[config.mk]
export PLATFORM = asap7
export DESIGN_NAME = flash_prog_ctl
export DESIGN_NICKNAME = d
export VERILOG_FILES = /design/src/rtl/flash_prog_pkg.sv /design/src/rtl/flash_cmd_rom.sv /design/src/rtl/flash_prog_ctl.sv
export SDC_FILE = /design/constraint.sdc
export NUM_CORES = 1
export LEC_CHECK = 0
export BUFFER_PORTS_ARGS = -buffer_cell BUFx2_ASAP7_75t_R
export CORE_MARGIN = 1
export CORE_UTILIZATION = 54
export CORNER = WC
export DETAILED_ROUTE_END_ITERATION = 12
export GPL_ROUTABILITY_DRIVEN = 0
export PLACE_DENSITY = 0.77
export REMOVE_ABC_BUFFERS = 1
export SETUP_SLACK_MARGIN = 2.0
export SYNTH_ARGS = -nofsm -noshare
export SYNTH_HDL_FRONTEND = slang
export SYNTH_SLANG_ARGS = --single-unit
[constraint.sdc]
# times in ps, capacitances in fF
create_clock -name clock -period 580 [get_ports clock]
set_input_delay 58 -clock clock [delete_from_list [all_inputs] [get_ports clock]]
set_output_delay 58 -clock clock [all_outputs]
set_load 0.5 [all_outputs]
[src/rtl/flash_prog_pkg.sv]
// Shared types and constants for the boot-flash programming sequencer.
package flash_prog_pkg;

    localparam int unsigned ADDR_W = 19;

    typedef enum logic [2:0] {
        CMD_NONE  = 3'd0,
        CMD_PROG  = 3'd1,
        CMD_SECT  = 3'd2,
        CMD_CHIP  = 3'd3
    } cmd_e;

    typedef enum logic [3:0] {
        ST_IDLE       = 4'd0,
        ST_WAIT_GNT   = 4'd1,
        ST_W_SETUP    = 4'd2,
        ST_W_PULSE    = 4'd3,
        ST_W_HOLD     = 4'd4,
        ST_R_WAIT_GNT = 4'd5,
        ST_R_PULSE    = 4'd6,
        ST_R_GAP      = 4'd7,
        ST_DONE       = 4'd8
    } state_e;

    // Where a write step takes its address (and, for SEL_ADDR_DATA, its data)
    typedef enum logic [1:0] {
        SEL_5555      = 2'd0,
        SEL_2AAA      = 2'd1,
        SEL_ADDR      = 2'd2,
        SEL_ADDR_DATA = 2'd3
    } addr_sel_e;

    localparam logic [2:0] REG_ADDR_L = 3'd0;
    localparam logic [2:0] REG_ADDR_M = 3'd1;
    localparam logic [2:0] REG_ADDR_U = 3'd2;
    localparam logic [2:0] REG_DATA   = 3'd3;
    localparam logic [2:0] REG_CMD    = 3'd4;

    localparam int unsigned ST_BUSY   = 7;
    localparam int unsigned ST_DONE_B = 6;
    localparam int unsigned ST_TMO    = 5;
    localparam int unsigned ST_VFAIL  = 4;
    localparam int unsigned ST_IGN    = 3;

    localparam logic [ADDR_W-1:0] UNLOCK_A = 19'h05555;
    localparam logic [ADDR_W-1:0] UNLOCK_B = 19'h02AAA;

    localparam logic [7:0] BYTE_AA = 8'hAA;
    localparam logic [7:0] BYTE_55 = 8'h55;
    localparam logic [7:0] BYTE_A0 = 8'hA0;
    localparam logic [7:0] BYTE_80 = 8'h80;
    localparam logic [7:0] BYTE_30 = 8'h30;
    localparam logic [7:0] BYTE_10 = 8'h10;

    function automatic logic is_valid_cmd(input logic [7:0] code);
        return (code == 8'(CMD_PROG)) || (code == 8'(CMD_SECT)) || (code == 8'(CMD_CHIP));
    endfunction

endpackage

[src/rtl/flash_cmd_rom.sv]
// Maps (command, step) to the JEDEC write sequence entry for that step.
module flash_cmd_rom
    import flash_prog_pkg::*;
(
    input  cmd_e        cmd,
    input  logic [2:0]  step,
    output addr_sel_e   addr_sel,
    output logic [7:0]  data,
    output logic        last
);

    always_comb begin
        addr_sel = SEL_5555;
        data     = BYTE_AA;
        last     = 1'b0;
        case (step)
            3'd0: begin
                addr_sel = SEL_5555;
                data     = BYTE_AA;
            end
            3'd1: begin
                addr_sel = SEL_2AAA;
                data     = BYTE_55;
            end
            3'd2: begin
                addr_sel = SEL_5555;
                data     = (cmd == CMD_PROG) ? BYTE_A0 : BYTE_80;
            end
            3'd3: begin
                if (cmd == CMD_PROG) begin
                    addr_sel = SEL_ADDR_DATA;
                    last     = 1'b1;
                end else begin
                    addr_sel = SEL_5555;
                    data     = BYTE_AA;
                end
            end
            3'd4: begin
                addr_sel = SEL_2AAA;
                data     = BYTE_55;
            end
            3'd5: begin
                last = 1'b1;
                if (cmd == CMD_SECT) begin
                    addr_sel = SEL_ADDR;
                    data     = BYTE_30;
                end else begin
                    addr_sel = SEL_5555;
                    data     = BYTE_10;
                end
            end
            default: last = 1'b1;
        endcase
    end

endmodule

[src/rtl/flash_prog_ctl.sv]
// Boot-flash programming sequencer: register window, JEDEC write sequencing,
// DQ6 toggle polling with timeout, and program verify.
module flash_prog_ctl
    import flash_prog_pkg::*;
#(
    parameter int unsigned WE_CYCLES = 2,
    parameter int unsigned RD_CYCLES = 2,
    parameter int unsigned TIMEOUT_W = 20
) (
    input  logic              clock,
    input  logic              reset,
    input  logic [2:0]        reg_sel,
    input  logic              reg_we,
    input  logic              reg_re,
    input  logic [7:0]        reg_wdata,
    output logic [7:0]        reg_rdata,
    output logic              flash_req,
    input  logic              flash_gnt,
    output logic [ADDR_W-1:0] f_addr,
    output logic [7:0]        f_dout,
    input  logic [7:0]        f_din,
    output logic              f_drive,
    output logic              f_ce,
    output logic              f_we,
    output logic              f_oe
);

    localparam int unsigned CNT_W = (WE_CYCLES > RD_CYCLES) ? $clog2(WE_CYCLES + 1)
                                                            : $clog2(RD_CYCLES + 1);

    state_e               state;
    cmd_e                 cmd;
    logic [2:0]           step;
    logic [CNT_W-1:0]     cnt;
    logic [TIMEOUT_W-1:0] poll_cnt;
    logic [TIMEOUT_W-1:0] poll_inc;
    logic [7:0]           addr_l;
    logic [7:0]           addr_m;
    logic [2:0]           addr_u;
    logic [7:0]           data_reg;
    logic [7:0]           rd_data;
    logic                 prev_dq6;
    logic [1:0]           nreads;
    logic                 busy;
    logic                 done;
    logic                 timeout;
    logic                 verify_fail;
    logic                 cmd_ign;

    logic [ADDR_W-1:0]    addr_full;
    addr_sel_e            rom_sel;
    logic [7:0]           rom_data;
    logic                 rom_last;
    logic [ADDR_W-1:0]    step_addr;
    logic [7:0]           step_dout;
    logic [7:0]           status;
    logic                 cmd_wr;
    logic                 cmd_ok;
    logic                 st_clr;

    flash_cmd_rom u_rom (
        .cmd      (cmd),
        .step     (step),
        .addr_sel (rom_sel),
        .data     (rom_data),
        .last     (rom_last)
    );

    assign addr_full = {addr_u, addr_m, addr_l};
    assign poll_inc  = poll_cnt + TIMEOUT_W'(1);
    assign cmd_wr    = reg_we && (reg_sel == REG_CMD);
    assign cmd_ok    = is_valid_cmd(reg_wdata);
    assign st_clr    = reg_re && (reg_sel == REG_CMD);

    // Address/data presented for the current write step
    always_comb begin
        step_addr = UNLOCK_A;
        step_dout = rom_data;
        case (rom_sel)
            SEL_5555:      step_addr = UNLOCK_A;
            SEL_2AAA:      step_addr = UNLOCK_B;
            SEL_ADDR:      step_addr = addr_full;
            SEL_ADDR_DATA: begin
                step_addr = addr_full;
                step_dout = data_reg;
            end
            default:       step_addr = UNLOCK_A;
        endcase
    end

    always_comb begin
        status              = '0;
        status[ST_BUSY]     = busy;
        status[ST_DONE_B]   = done;
        status[ST_TMO]      = timeout;
        status[ST_VFAIL]    = verify_fail;
        status[ST_IGN]      = cmd_ign;
        status[2:0]         = cmd;
    end

    always_comb begin
        reg_rdata = '0;
        case (reg_sel)
            REG_ADDR_L: reg_rdata = addr_l;
            REG_ADDR_M: reg_rdata = addr_m;
            REG_ADDR_U: reg_rdata = {5'b0, addr_u};
            REG_DATA:   reg_rdata = data_reg;
            REG_CMD:    reg_rdata = status;
            default:    reg_rdata = '0;
        endcase
    end

    // Sequencer, register window and sticky status; later status sets override the read-clear
    always_ff @(posedge clock) begin
        if (reset) begin
            state       <= ST_IDLE;
            cmd         <= CMD_NONE;
            step        <= '0;
            cnt         <= '0;
            poll_cnt    <= '0;
            addr_l      <= '0;
            addr_m      <= '0;
            addr_u      <= '0;
            data_reg    <= 8'hFF;
            rd_data     <= '0;
            prev_dq6    <= 1'b0;
            nreads      <= '0;
            busy        <= 1'b0;
            done        <= 1'b0;
            timeout     <= 1'b0;
            verify_fail <= 1'b0;
            cmd_ign     <= 1'b0;
            flash_req   <= 1'b0;
            f_addr      <= '0;
            f_dout      <= '0;
            f_drive     <= 1'b0;
            f_ce        <= 1'b0;
            f_we        <= 1'b0;
            f_oe        <= 1'b0;
        end else begin
            f_drive <= 1'b0;
            f_ce    <= 1'b0;
            f_we    <= 1'b0;
            f_oe    <= 1'b0;

            if (st_clr) begin
                done        <= 1'b0;
                timeout     <= 1'b0;
                verify_fail <= 1'b0;
                cmd_ign     <= 1'b0;
            end

            if (reg_we && !busy) begin
                case (reg_sel)
                    REG_ADDR_L: addr_l   <= reg_wdata;
                    REG_ADDR_M: addr_m   <= reg_wdata;
                    REG_ADDR_U: addr_u   <= reg_wdata[2:0];
                    REG_DATA:   data_reg <= reg_wdata;
                    default:    ;
                endcase
            end

            if (cmd_wr && (busy || !cmd_ok)) begin
                cmd_ign <= 1'b1;
            end

            case (state)
                ST_IDLE: begin
                    if (cmd_wr && cmd_ok) begin
                        cmd       <= cmd_e'(reg_wdata[2:0]);
                        step      <= '0;
                        poll_cnt  <= '0;
                        nreads    <= '0;
                        busy      <= 1'b1;
                        flash_req <= 1'b1;
                        state     <= ST_WAIT_GNT;
                    end
                end
                ST_WAIT_GNT: begin
                    if (flash_gnt) begin
                        f_addr  <= step_addr;
                        f_dout  <= step_dout;
                        f_ce    <= 1'b1;
                        f_drive <= 1'b1;
                        state   <= ST_W_SETUP;
                    end
                end
                ST_W_SETUP: begin
                    cnt     <= '0;
                    f_ce    <= 1'b1;
                    f_drive <= 1'b1;
                    f_we    <= 1'b1;
                    state   <= ST_W_PULSE;
                end
                ST_W_PULSE: begin
                    f_ce    <= 1'b1;
                    f_drive <= 1'b1;
                    if (cnt == CNT_W'(WE_CYCLES - 1)) begin
                        state <= ST_W_HOLD;
                    end else begin
                        cnt  <= cnt + CNT_W'(1);
                        f_we <= 1'b1;
                    end
                end
                ST_W_HOLD: begin
                    if (rom_last) begin
                        state <= ST_R_WAIT_GNT;
                    end else begin
                        step  <= step + 3'd1;
                        state <= ST_WAIT_GNT;
                    end
                end
                ST_R_WAIT_GNT: begin
                    if (flash_gnt) begin
                        cnt    <= '0;
                        f_addr <= addr_full;
                        f_ce   <= 1'b1;
                        f_oe   <= 1'b1;
                        state  <= ST_R_PULSE;
                    end
                end
                ST_R_PULSE: begin
                    if (cnt == CNT_W'(RD_CYCLES - 1)) begin
                        prev_dq6 <= rd_data[6];
                        rd_data  <= f_din;
                        if (nreads != 2'd2) begin
                            nreads <= nreads + 2'd1;
                        end
                        state <= ST_R_GAP;
                    end else begin
                        cnt  <= cnt + CNT_W'(1);
                        f_ce <= 1'b1;
                        f_oe <= 1'b1;
                    end
                end
                ST_R_GAP: begin
                    if ((nreads == 2'd2) && (rd_data[6] == prev_dq6)) begin
                        if ((cmd == CMD_PROG) && (rd_data != data_reg)) begin
                            verify_fail <= 1'b1;
                        end
                        flash_req <= 1'b0;
                        state     <= ST_DONE;
                    end else if (&poll_inc) begin
                        timeout   <= 1'b1;
                        flash_req <= 1'b0;
                        state     <= ST_DONE;
                    end else begin
                        poll_cnt <= poll_inc;
                        state    <= ST_R_WAIT_GNT;
                    end
                end
                ST_DONE: begin
                    busy      <= 1'b0;
                    done      <= 1'b1;
                    flash_req <= 1'b0;
                    state     <= ST_IDLE;
                end
                default: state <= ST_IDLE;
            endcase
        end
    end

endmodule

==> results.toml, run 1 <==
[outcome]
status = "complete, but fails checks"
violations = "setup timing"

[layout]
final_common_cell = "DFFHQNx1"
multi_input_area_um2 = 45.5
drive_gt1_share_pct = 40.5
final_area_um2 = 94.7
syn2layout_area_growth_pct = 8.02
largest_reg_flops = 20
top_register = "poll_cnt"
seqCellArea_um2 = 31.2
diodes = 0
final_nets = 780
final_core_util_pct = 60.1
top_regs = "poll_cnt (20), f_addr (19)"
mostFrequentLayoutCells = "DFFHQNx1, BUFx2, INVx1"
fillCellCount = 815

[pwr]
p_sw_share_pct = 28.9
p_per_area_nw_per_um2 = 4640
pwr-share-seq_pct = 47.0
ir_drop_v = 0.00188
combPwrFrac_pct = 25.8
power.leakage_uw = 1.28
power_switching_uw = 127
pwr-share-clk_pct = 27.1
p_int_uw = 311

[clock_network]
cts-htree-levels = 3
clk_pin_slew_ps = 49
clk_path_buf_depth = 2
clk_latency_ps = 100
numClockSinks = 107
cts-root-buf = "BUFx4"
cts_tree = "built"
cts_buffers = 9

[yosys]
synthXorXnorAreaFrac_pct = 2.41
synthCells = 716
syn_area_per_cell_um2 = 0.122
synth-compound-area-share_pct = 27.2
ys.flop_type = "DFFHQNx1"
synth_seq_area_share_pct = 35.6
syn-cell-area_um2 = 87.6
yosysTopAreaCellShare_pct = 35.6
synth_cell_types = 41
yosysWarnings = 1
synth_comb_area_leader = "compound AO/OA/AOI/OAI gates"
synthSimpleGateAreaFrac_pct = 22.4
synth_fa_ha_area_share_pct = 0
yosys-top-cells-area = "DFFHQNx1, OA211x2, BUFx2"
ys_ff_latch = 107
synthArstFlopShare_pct = 0
synth_top_area_cell = "DFFHQNx1"

[timing]
fin_skew_ps = 7.86
slew-limit-headroom_pct = 32.9
finalHoldViolations = 0
fin_crit_sh_pct = 101
setup_viol = 3
rsz0062_at_grt = "true"
tightest_slew_ps = 215
period_minus_slack_ps = 588
maxSlewViolCount = 0
max_freq_mhz = 1700
fin_ws_ps = -7.55

[route]
drt-total-wl_um = 1690
dr_total_vias = 6278
drc = 0
drtPass1Iterations = 3
first_iter_violations = 127
via_per_inst = 7.36
detail_route.wl_per_cell_um = 1.99
m2_length_um = 635
wl_m4_um = 169
wl_m3_um = 843
ant_nets = 0

[floorplan]
die_width_um = 14.7
die_h_um = 14.7
io_pins = 64
die_area_um2 = 217
start_util_pct = 55.6
core-area_um2 = 158
row_count = 46

[worst_setup_path]
critPathKind = "register to register"
crit_fanout = 6
arrival_ps = 665
worst_path_largest_cell_delay_ps = 97
required_ps = 657
path_cells = "OR4x2 -> OR5x2 -> AO32x1 -> OR5x1 -> BUFx3 -> AO21x1 -> OA22x2 -> OAI21x1"
cp_slowest_cell = "OR5x1"
worstSetupEndpointType = "register"
startpoint_type = "register"

[place]
post_dp_cell_area_um2 = 90.8
hpwl_um = 1260
port_buffers = 63

[global_routing]
grt_overflow = 0
grt_pass1_wl_um = 2740
grt_max_degree = 56
grt_pass1_vias = 5836
grt_use_total_pct = 9.73

[hold_path]
hold_class = "input port to register"

[flow_run]
cap_violations = 0
## synthesized netlist by cell type (2+ instances only)
cell type	number
OR4x1	11
AO32x1	5
AO21x1	45
AOI211x1	10
INVx1	87
AO222x2	3
XNOR2x2	10
OR5x2	3
AND3x1	14
NOR2x1	29
OR3x1	27
NAND3x1	3
OR5x1	3
AOI21x1	12
OA211x2	63
AO22x1	2
BUFx2	79
AND4x1	9
OA22x2	4
BUFx8	2
OAI22x1	3
OR2x2	24
BUFx6f	6
XNOR2x1	2
DFFHQNx1	107
AO221x1	2
AND2x2	22
NAND2x1	58
OR4x2	4
OA21x2	34
OAI21x1	23
## cells by family (layout without fill, tap and decap cells)
logic type | Yosys count | after routing
xor gates and xnor gates | 13 | 13
AOI/OAI and AO/OA | 209 | 209
buffers and inverters | 175 | 220
and+or+nand+nor | 212 | 212
DFF | 107 | 107
## power by group through the flow
stage               combinational (µW)  sequential, µW  clock (µW)
finish                             113             206         119
global route                       119             207         124
CTS                                113             206         119
detailed placement                 111             214           0
global placement                   110             214           0
floorplan                         81.7             215           0
## per-stage QoR
stage / setup slack [ps] / setup TNS [ps] / instances / hold slack (ps) / total power [µW]
detailed placement: -9.47 / -45.6 / 822 / 85.9 / 325
global placement: -3.89 / -14.3 / 822 / 83.4 / 324
floorplan: -79.2 / -1101 / 628 / 49.3 / 297
CTS: -7.76 / -12.8 / 848 / 0.339 / 439
finish: -7.55 / -17.5 / 853 / 7.46 / 439
global route: -14.7 / -111 / 853 / 1.76 / 450
## worst max-delay path: cells and delay by family, from the launching register on
kind | cells | cell delay, ps
buf+inv | 1 | 42
flops | 1 | 97
simple gates | 3 | 268
compound gates | 4 | 157
## worst paths after layout
check | start | to | slack, ps | depth (start not counted)
max reg2reg | poll_cnt[2] | poll_cnt[6] | -8 | 8
min reg2reg | cnt[0] | cnt[0] | 85 | 1
max | poll_cnt[2] | poll_cnt[6] | -8 | 8
min | reg_wdata[6] | addr_m[6] | 7 | 2
## metal layers
layer	GRT usage, %	vias up	part of all wire [%]
M1	-	2485	-
M2	22.1	3390	37
M3	20.0	360	50
M4	2.19	43	10
M5	2.93	0	2.7
M6	0	0	0
M7	0	-	0
## what timing repair did
item                       in CTS  in global routing
pin swaps                      10                 12
hold buffers                    6                  3
setup endpoints to repair      16                 17
hold endpoints to repair        6                  3
setup buffers                   4                  2
gates resized for setup         7                  3
## final cells by class
type                       count  area share [%]
timing repair buffer         117            9.30
sequential                   107            33.0
clock inverter                 4           0.632
tap                           92            2.83
inverter                      87            4.04
multi-input combinational    434            48.1
clock buffer                  12            2.11
No activity file was read; power rests on OpenSTA's default activity.
==> run 2, diff against run 1 <==
--- a/config.mk
+++ b/config.mk
@@ -5,13 +5,14 @@
 export SDC_FILE = /design/constraint.sdc
 export NUM_CORES = 1
 export LEC_CHECK = 0
+export ABC_AREA = 1
 export BUFFER_PORTS_ARGS = -buffer_cell BUFx2_ASAP7_75t_R
 export CORE_MARGIN = 1
-export CORE_UTILIZATION = 54
+export CORE_UTILIZATION = 55
 export CORNER = WC
 export DETAILED_ROUTE_END_ITERATION = 12
 export GPL_ROUTABILITY_DRIVEN = 0
-export PLACE_DENSITY = 0.77
+export PLACE_DENSITY = 0.78
 export REMOVE_ABC_BUFFERS = 1
 export SETUP_SLACK_MARGIN = 2.0
 export SYNTH_ARGS = -nofsm -noshare
==> results.toml, run 2 <==
[clock_network]
clk_latency_ps = 100
cts_buffers = 9
cts-htree-levels = 3
clk_pin_slew_ps = 49
cts-root-buf = "BUFx4"
cts_tree = "built"
numClockSinks = 107
clk_path_buf_depth = 2

[worst_setup_path]
startpoint_type = "register"
critPathKind = "register to register"
crit_family = "simple AND/OR/NAND/NOR gates"
worst_path_largest_cell_delay_ps = 109
critPathBufInv = 1
cp_slowest_cell = "DFFHQNx1"
worstSetupEndpointType = "register"
required_ps = 671
arrival_ps = 655
crit_fanout = 20
ff2ff_setup_slack_ps = 16
critPathMostFrequentCell = "NOR2x2"
path_cells = "NOR2x1 -> NAND2x1 -> NOR2x2 -> NAND2x2 -> NOR2x2 -> NAND2x2 -> AND2x4 -> NOR2x2 -> NAND3x2 -> AOI21x1 -> BUFx10 -> OAI21x1 -> AOI21x1"

[place]
post_dp_cell_area_um2 = 98.8
hpwl_um = 1440
port_buffers = 63

[layout]
diodes = 0
seqCellArea_um2 = 31.2
top_regs = "poll_cnt (20), f_addr (19)"
final_core_util_pct = 60.2
multi_input_area_um2 = 53.3
drive_gt1_share_pct = 32.8
mostFrequentLayoutCells = "INVx1, DFFHQNx1, NAND2x1"
final_nets = 876
final_area_um2 = 102
top_register = "poll_cnt"
largest_reg_flops = 20
fillCellCount = 901
final_common_cell = "INVx1"
syn2layout_area_growth_pct = 7.06

[floorplan]
die_width_um = 15.2
io_pins = 64
start_util_pct = 56.2
core-area_um2 = 170
row_count = 48
die_h_um = 15.2
die_area_um2 = 231

[timing]
tightest_slew_ps = 278
fin_skew_ps = 7.28
maxSlewViolCount = 0
max_freq_mhz = 1770
slew-limit-headroom_pct = 13.2
fin_crit_sh_pct = 97.2
whs_ps = 6.47
finalHoldViolations = 0
setup_viol = 0
period_minus_slack_ps = 564

[pwr]
p_per_area_nw_per_um2 = 4500
ir_drop_v = 0.00221
power.leakage_uw = 1.33

[route]
detail_route.wl_per_cell_um = 1.98
first_iter_violations = 141
via_per_inst = 7.14
ant_nets = 0
drc = 0
drt-total-wl_um = 1890
dr_total_vias = 6809
drtPass1Iterations = 4

[yosys]
synth_top_area_cell = "DFFHQNx1"
yosysTopAreaCellShare_pct = 32.6
yosysWarnings = 1
synth_common_cells = "INVx1, DFFHQNx1, NAND2x1"
synth_most_common_cell = "INVx1"
syn_area_per_cell_um2 = 0.117
ys_ff_latch = 107
yosys-top-cells-area = "DFFHQNx1, NAND2x1, NOR2x1"
synthCells = 815
synthArstFlopShare_pct = 0
ys.flop_type = "DFFHQNx1"
synth_cell_types = 36
syn-cell-area_um2 = 95.6
synth_seq_area_share_pct = 32.6

[flow_run]
cap_violations = 0

[global_routing]
grt_pass1_vias = 6262
grt_max_degree = 52
grt_pass1_wl_um = 2980
grt_overflow = 0
grt_use_total_pct = 10.0

[outcome]
status = "completed"

[hold_path]
hold_class = "input port to register"
run 2: cell types whose count changed after synthesis, sizes merged, moves of 22 or more:
cell	change
NOR2	+53
OA211	-26
INV	+44
OR2	-22
AOI21	+32
NAND2	+38
BUF	-24
run 2: cell families after synthesis:
family / count (synthesis) / share of synthesized area, %
xor gates and xnor gates: 13 / 2.18
AOI/OAI and AO/OA: 209 / 24.4
buffers and inverters: 195 / 11.7
DFF: 107 / 32.6
and+or+nand+nor: 291 / 29.2
run 2: repair_timing:
action | in CTS | in global routing
hold buffers | 2 | 0
setup buffers | 0 | 11
resized for setup | 0 | 2
setup endpoints to repair | 0 | 20
endpoints found under the hold margin | 2 | 0
run 2: through the flow:
stage,instances,power (µW),setup WS [ps],TNS [ps]
4_1_cts,942,461,12.0,0
2_1_floorplan,751,324,-221,-4437
3_3_place_gp,924,358,32.4,0
6_report,953,460,16.1,0
5_1_grt,953,474,-3.29,-5.80
3_5_place_dp,924,360,23.2,0
run 2: final timing paths:
| path | cells past startpoint | startpoint | endpoint |
|---|---|---|---|
| setup reg to reg | 13 | poll_cnt[5] | poll_cnt[13] |
| hold / removal | 3 | reg_re | verify_fail |
| hold reg to reg | 2 | cnt[1] | cnt[1] |
| setup / recovery | 13 | poll_cnt[5] | poll_cnt[13] |
run 2: cell type report:
cell class,instances,share of cell area [%]
inverters,131,5.71
clock inverters,4,0.798
well taps,96,2.74
multi-input cells,513,52.1
clock buffers,12,1.60
repair buffers,90,6.58
flip-flops and latches,107,30.5
run 2: tightest hold or removal path, stage by stage:
cell and delay, ps:
BUFx2 28, AO21x1 32, AOI21x1 14
run 2: power by group:
group / switching, µW / leakage (µW) / total (µW) / internal, µW
Combinational: 89.4 / 1.01 / 150 / 60.0
Clock: 60.8 / 0.0375 / 107 / 46.6
Sequential: 8.26 / 0.279 / 202 / 194
Total: 159 / 1.33 / 460 / 300
run 2: layer usage:
| layer | vias up | global-route usage [%] | part of all wire, % | wire [µm] |
|---|---|---|---|---|
| M2 | 3693 | 22.8 | 37 | 701 |
| M6 | 0 | 0 | 0 | 0 |
| M4 | 53 | 1.69 | 9.7 | 184 |
| M3 | 385 | 21.0 | 50 | 953 |
| M5 | 0 | 2.76 | 2.6 | 50 |
| M7 | - | 0 | 0 | 0 |
| M1 | 2678 | - | - | - |
==> run 3, diff against run 2 <==
--- a/config.mk
+++ b/config.mk
@@ -7,8 +7,10 @@
 export LEC_CHECK = 0
 export ABC_AREA = 1
 export BUFFER_PORTS_ARGS = -buffer_cell BUFx2_ASAP7_75t_R
+export CELL_PAD_IN_SITES_DETAIL_PLACEMENT = 0
+export CELL_PAD_IN_SITES_GLOBAL_PLACEMENT = 1
 export CORE_MARGIN = 1
-export CORE_UTILIZATION = 55
+export CORE_UTILIZATION = 43
 export CORNER = WC
 export DETAILED_ROUTE_END_ITERATION = 12
 export GPL_ROUTABILITY_DRIVEN = 0
==> results.toml, run 3 (synthesized netlist as in run 2, its figures left out) <==
[outcome]
status = "completed"

[floorplan]
start_util_pct = 44.1
die_area_um2 = 286
die_width_um = 16.9
die_h_um = 16.9
row_count = 54
core-area_um2 = 217
io_pins = 64

[timing]
tightest_slew_ps = 219
max_freq_mhz = 1810
maxSlewViolCount = 0
period_minus_slack_ps = 552
rsz0062_at_grt = "false"
fin_crit_sh_pct = 95.2
finalHoldViolations = 0
slew-limit-headroom_pct = 31.6
setup_viol = 0
fin_skew_ps = 8.56

[global_routing]
grt_max_degree = 66
grt_pass1_wl_um = 3000
grt_pass1_vias = 5993
grt_overflow = 0
grt_use_total_pct = 8.23

[route]
ant_nets = 0
dr_total_vias = 6556
via_per_inst = 6.79
drtPass1Iterations = 4
drc = 0
first_iter_violations = 158
drt-total-wl_um = 1920
detail_route.wl_per_cell_um = 1.99

[layout]
largest_reg_flops = 20
final_nets = 876
final_common_cell = "INVx1"
fin_cells = 965
syn2layout_area_growth_pct = 8.12
top_register = "poll_cnt"
top_regs = "poll_cnt (20), f_addr (19)"
final_core_util_pct = 47.7
drive_gt1_share_pct = 32.7
fillCellCount = 1143
diodes = 0
mostFrequentLayoutCells = "INVx1, DFFHQNx1, NAND2x1"

[clock_network]
numClockSinks = 107
clk_pin_slew_ps = 55
cts-root-buf = "BUFx4"
clk_path_buf_depth = 2
cts-htree-levels = 3
cts_buffers = 9
cts_tree = "built"
clk_latency_ps = 102

[hold_path]
hold_class = "input port to register"

[worst_setup_path]
worstSetupEndpointType = "register"
required_ps = 657
crit_fanout = 20
startpoint_type = "register"
path_cells = "NOR2x2 -> NAND2x2 -> NOR2x2 -> NAND2x2 -> INVx2 -> NOR2x2 -> NAND2x2 -> NOR3x2 -> NAND3x2 -> AOI21x1 -> BUFx10 -> OAI21x1 -> AOI21x1"
worst_path_largest_cell_delay_ps = 110
arrival_ps = 629
cp_slowest_cell = "DFFHQNx1"
critPathKind = "register to register"

[place]
hpwl_um = 1450
port_buffers = 63
dp.cells = 940

[pwr]
p_int_uw = 299
pwr-share-seq_pct = 43.0
combPwrFrac_pct = 32.9
p_sw_share_pct = 35.8
ir_drop_v = 0.00154
pwr-share-clk_pct = 24.1
power.leakage_uw = 1.34
power_switching_uw = 167
p_per_area_nw_per_um2 = 4530

[flow_run]
cap_violations = 0
-- run 3: cell types whose count changed in the layout (fill, tap and decap cells not counted), sizes merged --
cell     previous run  this run
INV               133       132
CKINVDC             2         5
BUF               102       100
-- run 3: layout make-up --
type,instances,area [µm²],area share [%]
clock inverters,6,1.68,1.62
multi-input cells,513,53.2,51.5
flip-flops and latches,107,31.2,30.2
well taps,108,3.15,3.05
inverters,131,5.85,5.66
clock buffers,10,1.36,1.31
repair buffers,90,6.87,6.65
-- run 3: power groups by stage --
| stage | sequential, µW | clock, µW | combinational (µW) |
|---|---|---|---|
| 2_1_floorplan | 209 | 0 | 115 |
| 3_3_place_gp | 209 | 0 | 154 |
| 3_5_place_dp | 209 | 0 | 154 |
| 4_1_cts | 201 | 115 | 155 |
| 5_1_grt | 202 | 120 | 163 |
| 6_report | 201 | 113 | 154 |
-- run 3: what timing repair did --
| action | 4_1_cts | 5_1_grt |
|---|---|---|
| setup buffers | 0 | 5 |
| gates resized for setup | 0 | 1 |
| setup endpoints to repair | 0 | 20 |
| hold endpoints to repair | 5 | 0 |
| hold buffers | 4 | 0 |
-- run 3: critical path, delay by kind of cell (launching register included) --
family,cells,cell delay (ps)
buf+inv,2,76
flops,1,110
compound gates,3,73
simple gates,8,258
-- run 3: worst paths after layout --
path	start	to	slack, ps	cells after the start
worst max-delay path	poll_cnt[1]	poll_cnt[0]	28	13
worst min-delay path	reg_wdata[1]	cmd[1]	18	3
worst max register to register	poll_cnt[1]	poll_cnt[0]	28	13
worst min register to register	cnt[1]	cnt[1]	92	2
-- run 3: per-stage QoR --
stage | setup TNS [ps] | worst slack (ps) | hold WS (ps) | power [µW] | cell area [µm²]
floorplan | -4437 | -221 | 49.3 | 324 | 90.3
global placement | 0 | 30.7 | 90.5 | 363 | 99.6
detailed placement | 0 | 26.5 | 91.4 | 363 | 99.6
CTS | 0 | 16.0 | 13.3 | 471 | 103
global route | 0 | 3.71 | 9.84 | 485 | 103
finish | 0 | 28.0 | 17.7 | 468 | 103
-- run 3: routing by layer --
metal / vias up / global-route usage (%) / wire, µm
M1: 2678 / - / -
M2: 3542 / 20.4 / 830
M7: - / 0 / 0
M6: 0 / 0 / 0
M3: 284 / 15.7 / 890
M5: 0 / 2.11 / 53
M4: 52 / 1.90 / 142
